==> config.mk <==
export PLATFORM = ihp-sg13g2
export DESIGN_NAME = keypad_scan
export DESIGN_NICKNAME = d
export VERILOG_FILES = /design/src/rtl/keypad_scan.sv
export SDC_FILE = /design/constraint.sdc
export NUM_CORES = 1
export LEC_CHECK = 0
export ABC_AREA = 1
export BUFFER_PORTS_ARGS = -buffer_cell sg13g2_buf_2
export CAP_MARGIN = 0
export CORE_MARGIN = 22
export CORE_UTILIZATION = 50
export CTS_CLUSTER_DIAMETER = 200
export DETAILED_ROUTE_END_ITERATION = 6
export GPL_TIMING_DRIVEN = 0
export MAX_ROUTING_LAYER = Metal4
export PLACE_DENSITY = 0.76
export SETUP_SLACK_MARGIN = 0.05
export SLEW_MARGIN = 40
export SYNTH_ARGS = -nofsm -noshare
export SYNTH_HDL_FRONTEND = slang
export SYNTH_SLANG_ARGS = --single-unit
==> constraint.sdc <==
create_clock -name clk -period 1.8 [get_ports clk]
set_input_delay 0.18 -clock clk [delete_from_list [all_inputs] [get_ports clk]]
set_output_delay 0.18 -clock clk [all_outputs]
set_load 0.05 [all_outputs]
==> src/rtl/keypad_scan.sv <==
// keypad_scan: 4x3 matrix keypad scanner with multi-key rejection and debounce,
// producing a one-hot digit bus plus star/hash levels and a new-key pulse.
module keypad_scan #(
    parameter int SCAN_DIV = 4,
    parameter int DEBOUNCE = 3
) (
    input  logic       clk,
    input  logic       rst,
    input  logic [3:0] key_row,
    output logic [2:0] key_col,
    output logic [9:0] keypad,
    output logic       key_star,
    output logic       key_hash,
    output logic       key_valid
);
    localparam int DW = (SCAN_DIV > 1) ? $clog2(SCAN_DIV) : 1;
    localparam logic [3:0] NONE = 4'hF;

    logic [3:0]    row_s1, row_s2, rows;
    logic [DW-1:0] div;
    logic [1:0]    col, hits, hits_nx, top_row;
    logic [2:0]    row_cnt, hit_sum;
    logic [3:0]    rec, rec_nx, cand, cand_nx, stable, cnt, cnt_nx, scan_code;
    logic          sample, accept;

    function automatic logic [3:0] key_code(input logic [1:0] c, input logic [1:0] r);
        return (r == 2'd3) ? ((c == 2'd0) ? 4'd10 : (c == 2'd1) ? 4'd0 : 4'd11)
                           : 4'({2'b0, r} * 4'd3 + {2'b0, c} + 4'd1);
    endfunction

    assign key_col = ~(3'b001 << col);

    always_comb begin
        rows      = ~row_s2;
        sample    = div == DW'(SCAN_DIV - 1);
        row_cnt   = {2'b0, rows[0]} + {2'b0, rows[1]} + {2'b0, rows[2]} + {2'b0, rows[3]};
        hit_sum   = {1'b0, hits} + row_cnt;
        hits_nx   = (hit_sum >= 3'd2) ? 2'd2 : hit_sum[1:0];
        top_row   = rows[3] ? 2'd3 : rows[2] ? 2'd2 : rows[1] ? 2'd1 : 2'd0;
        rec_nx    = (|rows) ? key_code(col, top_row) : rec;
        // More than one hit anywhere in the scan reads as no key.
        scan_code = (hits_nx == 2'd1) ? rec_nx : NONE;
        cand_nx   = scan_code;
        cnt_nx    = (scan_code != cand) ? 4'd1 : (cnt == 4'(DEBOUNCE)) ? cnt : cnt + 4'd1;
        accept    = (cnt_nx == 4'(DEBOUNCE)) && (cand_nx != stable);
    end

    always_ff @(posedge clk or posedge rst) begin
        if (rst) begin
            row_s1    <= 4'hF;
            row_s2    <= 4'hF;
            div       <= '0;
            col       <= 2'd0;
            hits      <= 2'd0;
            rec       <= NONE;
            cand      <= NONE;
            cnt       <= 4'd0;
            stable    <= NONE;
            keypad    <= 10'd0;
            key_star  <= 1'b0;
            key_hash  <= 1'b0;
            key_valid <= 1'b0;
        end else begin
            row_s1    <= key_row;
            row_s2    <= row_s1;
            key_valid <= 1'b0;
            div       <= sample ? '0 : div + DW'(1);
            if (sample) begin
                col <= (col == 2'd2) ? 2'd0 : col + 2'd1;
                if (col == 2'd2) begin
                    hits <= 2'd0;
                    rec  <= NONE;
                    cand <= cand_nx;
                    cnt  <= cnt_nx;
                    if (accept) begin
                        stable    <= cand_nx;
                        keypad    <= (cand_nx < 4'd10) ? (10'b1 << cand_nx) : 10'd0;
                        key_star  <= cand_nx == 4'd10;
                        key_hash  <= cand_nx == 4'd11;
                        key_valid <= cand_nx != NONE;
                    end
                end else begin
                    hits <= hits_nx;
                    rec  <= rec_nx;
                end
            end
        end
    end
endmodule
==> results.py, run 1 <==
metrics = {
    "layout": {
        "fin_cells": 400,
        "finalCoreUtilization_pct": 65.1,
        "diodes": 0,
        "drive_above_1_share_pct": 24.8,
        "nets": 402,
        "area_growth_pct": 28.3,
    },
    "route": {
        "totalWireLength_um": 9290,
        "drc": 0,
        "drt_iter0_drc": 184,
        "vias": 2439,
        "via_per_inst": 6.10,
        "dr.pass1.iters": 4,
        "routedWlPerCell_um": 23.2,
        "ant_nets": 0,
    },
    "clock_tree": {
        "clock_path_buffers": 2,
        "path_clk_slew_ps": 50,
        "hold_buffers": 0,
        "clk_latency_ps": 230,
        "cts_tree": "done",
        "clock-sinks": 43,
        "root_buffer": "buf_4",
        "cts_htree_levels": 3,
        "cts-buffers-inserted": 9,
    },
    "run_status": {
        "outcome": "finished, violations left",
        "violations": "negative setup slack",
    },
    "flow_run": {
        "max_cap_viol_count": 0,
    },
    "timing": {
        "fmax_mhz": 496,
        "slew_headroom_pct": 90.2,
        "drv_slew": 0,
        "worst_slack_ps": -214,
        "tightest_slew_ps": 247,
        "rsz0062_at_grt": "true",
        "fin_crit_ps": 2010,
        "fin_setup_tns_ps": -2710,
        "drv_fanout": 0,
        "final.setup_skew_ps": 13.2,
        "finalHoldViolations": 0,
        "whs_ps": 51.9,
        "setup_viol": 18,
        "finalCritPeriodShare_pct": 112,
    },
    "place": {
        "io_buffers": 21,
        "dp_cells": 341,
        "hpwl_um": 5260,
        "dp_slack_ps": -594,
        "place_congestion": 0.592,
    },
    "logic_synthesis": {
        "synth_area_leader_cell": "dfrbpq_1",
        "synth.top_cell.area_share_pct": 50.2,
        "synth.area.top_cells": "dfrbpq_1, nand2_1, nand3_1, nor2_1, inv_1",
        "yosysWarnings": 1,
        "synth_ff_type": "dfrbpq_1",
        "synth_area_sq_um": 4200,
        "ys_types": 23,
        "ys_ff_latch": 43,
        "synth_most_common_cell": "nand2_1",
        "synthCells": 305,
        "syn_avg_cell_area_sq_um": 13.8,
        "yosys-top-cells-count": "nand2_1, dfrbpq_1, nand3_1",
        "synth_nets": 311,
        "yosysSeqAreaShare_pct": 50.2,
    },
    "setup_path": {
        "endpoint_kind": "flip-flop",
        "critPathKind": "reg2reg",
        "r2r_slack_ps": -210,
        "critPathMaxFanout": 8,
        "critPathLaunchType": "flip-flop",
        "required_ps": 1910,
        "crit_arrival_ps": 2120,
    },
    "pwr": {
        "peakVddDrop_uv": 6280,
        "power.density_nw_per_um2": 402,
        "p_leak_nw": 219,
        "p_comb_share_pct": 18.8,
        "p_int_w": 0.00172,
        "switching_power_w": 0.000449,
        "netSwitchingFraction_pct": 20.7,
        "power_frac_seq_pct": 61.2,
        "clockPowerShare_pct": 20.0,
    },
    "die": {
        "n_tap_cell": 0,
        "rows": 24,
        "die_h_um": 136,
        "start_util_pct": 50.7,
        "core_area_sq_um": 8270,
        "die_area_sq_um": 18400,
        "die_w_um": 136,
        "ioPinCount": 22,
    },
    "global_routing": {
        "grt_overflow_total": 0,
        "track_usage_pct": 9.06,
        "antenna_found_initial": 0,
        "grt_pass1_wl_um": 13100,
        "grt_max_degree": 9,
        "grt_pass1_vias": 2271,
    },
    "min_path": {
        "hp-class": "in2reg",
    },
}
-- sequential cells by signal (all words and copies together) (netlist names), 2 cells and up --
register,flops
keypad,10
cnt,4
div,2
col,2
row_s1,4
row_s2,4
cand,4
rec,4
hits,2
stable,4
-- logic make-up (layout without fill, tap and decap cells) --
kind of cell | Yosys count | count (layout) | synth area share [%]
and+or+nand+nor | 188 | 188 | 35.9
AOI/OAI and AO/OA | 23 | 23 | 5.01
buffers and inverters | 45 | 140 | 6.83
xor gates and xnor gates | 6 | 6 | 2.07
DFF | 43 | 43 | 50.2
-- power by group through the flow --
| stage | clock, W | sequential [W] | combinational [W] |
|---|---|---|---|
| floorplan | 0 | 0.00134 | 0.000153 |
| global placement | 0 | 0.00135 | 0.000191 |
| detailed placement | 0 | 0.00134 | 0.000212 |
| CTS | 0.000429 | 0.00133 | 0.000372 |
| global route | 0.000475 | 0.00133 | 0.000428 |
| finish | 0.000433 | 0.00133 | 0.000407 |
-- metrics by stage --
stage	power [W]	instance area (sq um)
3_5_place_dp	0.00156	4510
2_1_floorplan	0.00150	4210
6_report	0.00217	5390
4_1_cts	0.00213	5250
3_3_place_gp	0.00154	4410
5_1_grt	0.00223	5390
-- layout by cell type, fill, tap and decap left out, types with 4 or more instances in the layout --
cell	count
buf_2	27
nand2b_1	4
dfrbpq_1	40
nor2_1	31
buf_1	43
nand2_1	67
buf_4	15
o21ai_1	10
nand3_1	40
inv_1	41
nor2_2	5
nor3_1	4
buf_8	8
nand2_2	27
a21oi_1	10
xnor2_1	4
-- final cells by class --
| class | count | area [sq um] |
|---|---|---|
| buffer | 6 | 114 |
| clock inverter | 5 | 27.2 |
| clock buffer | 10 | 138 |
| inverter | 39 | 218 |
| multi-input combinational | 217 | 1930 |
| sequential | 43 | 2110 |
| timing repair buffer | 80 | 847 |
| fill | 391 | 2880 |
-- final timing paths --
path / startpoint / endpoint / cells after the start
max in group asynchronous: rst / row_s2[2] / 4
hold reg to reg: row_s1[1] / row_s2[1] / 0
setup / recovery: row_s2[3] / keypad[9] / 20
setup reg to reg: row_s2[3] / keypad[9] / 20
min in group asynchronous: rst / row_s2[0] / 2
hold / removal: key_row[0] / row_s1[0] / 2
-- worst max-delay path: stages (launching register included) --
cell	delay, ps
dfrbpq_2	210
inv_2	40
buf_4	90
nand3_1	70
nand3_1	150
nand2_2	70
nand2_2	60
nor2b_2	80
buf_8	90
buf_2	90
buf_2	100
nand3_1	100
nand2_1	100
nor2_1	60
nand3_1	40
nand2_1	80
nor2_2	100
buf_1	110
buf_8	80
nand3_1	90
nand2_1	80
-- timing repair --
item	CTS	global route
cloned	0	0
setup buffers	35	10
resized for setup	48	20
pin swaps	15	18
setup endpoints to repair	21	18
-- routing by layer --
layer / vias up / wire [um] / GRT usage (%)
Metal5: - / 0 / -
Metal4: 0 / 1000 / 0.291
Metal3: 140 / 3670 / 9.64
Metal2: 1117 / 4620 / 17.1
Metal1: 1182 / - / -
No activity file was read; power rests on OpenSTA's default activity.
==> run 2: changes to the inputs <==
--- a/config.mk
+++ b/config.mk
@@ -20,3 +20,4 @@
 export SYNTH_ARGS = -nofsm -noshare
 export SYNTH_HDL_FRONTEND = slang
 export SYNTH_SLANG_ARGS = --single-unit
+export TNS_END_PERCENT = 5
==> run 2 against run 1 <==
The run still ends with negative setup slack unresolved. Core utilization down 2.1 points. Via count down 5.3%. Final cell count down 0.75%. Sequential power about the same. Global-route usage down 0.13 points. Final area down 3.3%. Critical path type unchanged.
==> results.py, run 2 (synthesis gave the netlist of run 1 again) <==
metrics = {
    "setup_path": {
        "critPathKind": "reg2reg",
        "required_ps": 1910,
        "endpoint_kind": "flip-flop",
        "rr_worst_depth": 21,
        "timing.rr.start": "row_s2[1]",
        "critPathLaunchType": "flip-flop",
        "cpMostUsedCell": "nand2_2",
        "crit_arrival_ps": 2040,
        "critPathSlowestCell": "dfrbpq_2",
        "critPathMaxStageDelay_ps": 210,
        "r2r_slack_ps": -130,
        "r2r_end": "keypad[7]",
        "critPathMaxFanout": 8,
        "path_cells": "inv_2, nand2_2, nand2_2, nand2_2, nand3_1, nand2_2, nand2_2, nor2b_2, buf_8, buf_2, nand3_1, nand2_1, nand3_1, buf_4, nor3_2, nand3_1, buf_4, buf_8, buf_16, nand2_2, nand2_1",
    },
    "route": {
        "ant_nets": 0,
        "vias": 2309,
        "totalWireLength_um": 8180,
        "routedWlPerCell_um": 20.6,
        "dr.pass1.iters": 4,
        "drc": 0,
        "drt_iter0_drc": 187,
        "via_per_inst": 5.82,
    },
    "flow_run": {
        "max_cap_viol_count": 0,
    },
    "clock_tree": {
        "clock-sinks": 43,
        "cts-buffers-inserted": 9,
        "cts_htree_levels": 3,
        "path_clk_slew_ps": 50,
        "cts_tree": "done",
        "clk_latency_ps": 230,
        "clock_path_buffers": 2,
        "root_buffer": "buf_4",
    },
    "global_routing": {
        "track_usage_pct": 8.94,
        "antenna_found_initial": 0,
        "grt_pass1_vias": 2241,
        "grt_overflow_total": 0,
        "grt_max_degree": 9,
        "grt_pass1_wl_um": 12900,
    },
    "timing": {
        "setup_viol": 17,
        "whs_ps": 51.7,
        "fmax_mhz": 517,
        "rsz0062_at_grt": "true",
        "drv_slew": 0,
        "drv_fanout": 0,
        "finalCritPeriodShare_pct": 107,
        "worst_slack_ps": -133,
        "final.setup_skew_ps": 10.3,
        "fin_crit_ps": 1930,
        "slew_headroom_pct": 90.3,
        "tightest_slew_ps": 244,
        "finalHoldViolations": 0,
    },
    "die": {
        "rows": 24,
        "start_util_pct": 50.7,
        "n_tap_cell": 0,
        "die_area_sq_um": 18400,
        "die_h_um": 136,
        "die_w_um": 136,
        "ioPinCount": 22,
        "core_area_sq_um": 8270,
    },
    "min_path": {
        "hp-class": "in2reg",
        "hold_end": "row_s1[0]",
        "min_from": "key_row[0]",
        "min_delay_path_depth": 2,
    },
    "place": {
        "io_buffers": 21,
        "hpwl_um": 5260,
        "place_area_sq_um": 4510,
        "dp_cells": 341,
        "place_congestion": 0.592,
    },
    "pwr": {
        "total_power_w": 0.00209,
        "power.density_nw_per_um2": 400,
        "peakVddDrop_uv": 7380,
        "p_leak_nw": 221,
    },
    "layout": {
        "regMostFlops": "keypad",
        "num-fill-cells": 434,
        "final_cell_area_sq_um": 5210,
        "layout_common_cells": "nand2_1, buf_1, inv_1",
        "diodes": 0,
        "fin_cells": 397,
        "area_growth_pct": 24.1,
        "nets": 399,
        "final_common_cell": "nand2_1",
        "largest_reg_flops": 10,
        "drive_above_1_share_pct": 20.9,
        "finalCoreUtilization_pct": 63.0,
    },
    "run_status": {
        "outcome": "finished, violations left",
        "violations": "negative setup slack",
    },
}
## run 2: worst max-delay path by stage
| stage | start | endpoint | slack [ps] | depth (start not counted) |
|---|---|---|---|---|
| 6_report | row_s2[1] | keypad[7] | -130 | 21 |
| 5_1_grt | row_s2[1] | stable[1] | -240 | 21 |
| 4_1_cts | row_s2[1] | keypad[6] | -30 | 19 |
| 3_5_place_dp | row_s2[3] | keypad[0] | -590 | 16 |
| 3_3_place_gp | row_s2[3] | keypad[7] | -290 | 12 |
| 2_1_floorplan | row_s2[1] | keypad[0] | 60 | 17 |
## run 2: worst max-delay path, delay by kind of cell, from the launching register on
| family | cells | cell delay, ps |
|---|---|---|
| buffers and inverters | 7 | 570 |
| flip-flops | 1 | 210 |
| AND/OR/NAND/NOR | 14 | 1030 |
## run 2: report_power, final
part / switching, W / internal [W]
Sequential: 0.0000111 / 0.00132
Clock: 0.000224 / 0.000198
Combinational: 0.000186 / 0.000150
Total: 0.000421 / 0.00166
## run 2: repair_timing
| action | 4_1_cts | 5_1_grt |
|---|---|---|
| pin swaps | 11 | 11 |
| setup buffers | 32 | 9 |
| hold buffers | 0 | 0 |
| resized for setup | 30 | 14 |
| setup endpoints to repair | 21 | 18 |
## run 2: per-stage QoR
stage | setup WS [ps] | TNS [ps]
floorplan | 56.3 | 0
detailed placement | -594 | -8890
finish | -133 | -1690
CTS | -28.1 | -203
global route | -243 | -3710
global placement | -290 | -4520
## run 2: area by class of cell
type                    count  area [sq um]  share of cell area, %
clock inverters             5          27.2                  0.522
multi-input cells         217          1890                   36.2
clock buffers              10           138                   2.65
repair buffers             77           738                   14.2
flip-flops and latches     43          2110                   40.5
inverters                  39           218                   4.18
plain buffers               6          92.5                   1.78
## run 2: layer usage
metal	GRT usage (%)	vias to the layer above	routed length, um
Metal4	0.291	0	584
Metal5	-	-	0
Metal3	9.56	104	3410
Metal2	16.7	1030	4190
Metal1	-	1175	-
==> run 3: changes to the inputs <==
==> constraint.sdc (replaced) <==
create_clock -name clk -period 1.8 [get_ports clk]
set_input_delay 0.18 -clock clk [delete_from_list [all_inputs] [get_ports clk]]
set_output_delay 0.18 -clock clk [all_outputs]
set_load 0.02 [all_outputs]
==> run 3 against run 2 <==
The flow still finishes with violations (negative setup slack). Non-clock buffer count rose by 14. Power increased by 1.7%. First-iteration DRC count is 7.0% higher.
==> results.py, run 3 (synthesis gave the netlist of run 1 again) <==
metrics = {
    "die": {
        "ioPinCount": 22,
        "die_h_um": 136,
        "core_area_sq_um": 8270,
        "die_area_sq_um": 18400,
        "rows": 24,
        "die_w_um": 136,
        "start_util_pct": 50.7,
        "n_tap_cell": 0,
    },
    "pwr": {
        "netSwitchingFraction_pct": 20.3,
        "p_int_w": 0.00169,
        "power.density_nw_per_um2": 395,
        "peakVddDrop_uv": 4010,
        "p_comb_share_pct": 17.2,
        "clockPowerShare_pct": 20.2,
        "power_frac_seq_pct": 62.6,
        "switching_power_w": 0.000430,
        "p_leak_nw": 215,
    },
    "timing": {
        "fin_setup_tns_ps": -1850,
        "worst_slack_ps": -124,
        "final.setup_skew_ps": 5.47,
        "slew_headroom_pct": 90.2,
        "drv_fanout": 0,
        "drv_slew": 0,
        "finalHoldViolations": 0,
        "setup_viol": 18,
        "rsz0062_at_grt": "true",
        "tightest_slew_ps": 245,
        "fin_crit_ps": 1920,
        "fmax_mhz": 520,
        "finalCritPeriodShare_pct": 107,
    },
    "global_routing": {
        "grt_pass1_wl_um": 14000,
        "grt_max_degree": 9,
        "grt_overflow_total": 0,
        "track_usage_pct": 9.57,
        "grt_pass1_vias": 2307,
        "antenna_found_initial": 0,
    },
    "run_status": {
        "violations": "negative setup slack",
        "outcome": "finished, violations left",
    },
    "flow_run": {
        "max_cap_viol_count": 0,
    },
    "route": {
        "drc": 0,
        "dr.pass1.iters": 4,
        "drt_iter0_drc": 200,
        "ant_nets": 0,
        "totalWireLength_um": 8640,
        "routedWlPerCell_um": 21.0,
        "vias": 2338,
        "via_per_inst": 5.67,
    },
    "setup_path": {
        "crit_arrival_ps": 2030,
        "critPathKind": "reg2reg",
        "endpoint_kind": "flip-flop",
        "rr_worst_depth": 20,
        "critPathMaxFanout": 8,
        "critPathLaunchType": "flip-flop",
        "r2r_slack_ps": -120,
        "required_ps": 1900,
    },
    "layout": {
        "regMostFlops": "keypad",
        "drive_above_1_share_pct": 22.3,
        "finalCoreUtilization_pct": 64.9,
        "largest_reg_flops": 10,
        "nets": 413,
        "area_growth_pct": 27.9,
        "diodes": 0,
        "layout_common_cells": "nand2_1, buf_1, nand3_1, dfrbpq_1, inv_1",
        "final_common_cell": "nand2_1",
    },
    "clock_tree": {
        "root_buffer": "buf_4",
        "clock_path_buffers": 2,
        "cts-buffers-inserted": 9,
        "clock-sinks": 43,
        "cts_htree_levels": 3,
        "clk_latency_ps": 230,
        "hold_buffers": 0,
        "cts_tree": "done",
        "path_clk_slew_ps": 50,
    },
    "place": {
        "hpwl_um": 5470,
        "io_buffers": 21,
        "place_congestion": 0.591,
    },
    "min_path": {
        "hp-class": "in2reg",
        "min_delay_path_depth": 2,
    },
}
==> run 3: changes by cell type in the layout (fill, tap and decap cells not counted) <==
cell / previous run / this run
buf_1: 44 / 57
nor2_1: 32 / 29
nor2_2: 4 / 7
buf_8: 6 / 8
inv_1: 41 / 39
inv_2: 3 / 5
nand2_1: 76 / 74
nand2_2: 18 / 20
buf_2: 27 / 28
buf_4: 15 / 14
==> run 3: stage by stage <==
stage	power [W]	setup slack [ps]	instance area, sq um	std cells	hold slack [ps]
2_1_floorplan	0.00149	50.5	4200	305	184
3_3_place_gp	0.00153	-315	4390	326	184
3_5_place_dp	0.00156	-597	4500	341	186
4_1_cts	0.00210	35.0	5270	405	42.7
5_1_grt	0.00220	-276	5370	412	25.7
6_report	0.00212	-124	5370	412	53.4
==> run 3: worst max-delay path, stage by stage, from the launching register on <==
cell	delay, ps
dfrbpq_1	180
buf_4	100
nor2_2	90
nor2b_2	170
a21oi_1	80
a21oi_2	110
nand3_1	120
buf_1	90
buf_1	60
buf_1	80
buf_1	80
buf_1	70
buf_1	70
buf_1	70
buf_1	60
buf_1	60
buf_1	70
buf_1	60
buf_1	60
buf_1	60
a21oi_1	60
==> run 3: layer usage <==
layer / part of all wire [%] / wire length, um / track usage, %
Metal5: 0 / 0 / -
Metal4: 6.5 / 561 / 0
Metal3: 41 / 3500 / 10.0
Metal2: 53 / 4570 / 18.5
==> run 3: timing repair <==
action,4_1_cts,5_1_grt
gates resized for setup,50,10
pin swaps,17,13
endpoints found under the setup margin,21,20
setup buffers,48,7
==> run 3: layout make-up <==
class / instances / area [sq um]
buffer: 6 / 92.5
clock buffer: 11 / 145
clock inverter: 5 / 27.2
fill: 420 / 2900
inverter: 39 / 221
multi-input combinational: 217 / 1900
sequential: 43 / 2110
timing repair buffer: 91 / 867
==> run 3: path summary, 6_finish.rpt <==
| path | endpoint | start |
|---|---|---|
| worst min-delay path | row_s1[0] | key_row[0] |
| max in group asynchronous | row_s1[3] | rst |
| worst min register to register | row_s2[0] | row_s1[0] |
| worst max-delay path | cand[0] | row_s2[2] |
| worst max register to register | cand[0] | row_s2[2] |
| min in group asynchronous | stable[2] | rst |
==> run 3: power by group through the flow <==
stage | sequential (W) | combinational [W] | clock, W
final | 0.00133 | 0.000365 | 0.000428
after global routing | 0.00133 | 0.000394 | 0.000476
after CTS | 0.00133 | 0.000331 | 0.000440
after detailed placement | 0.00134 | 0.000213 | 0
after global placement | 0.00135 | 0.000189 | 0
after floorplan | 0.00134 | 0.000151 | 0
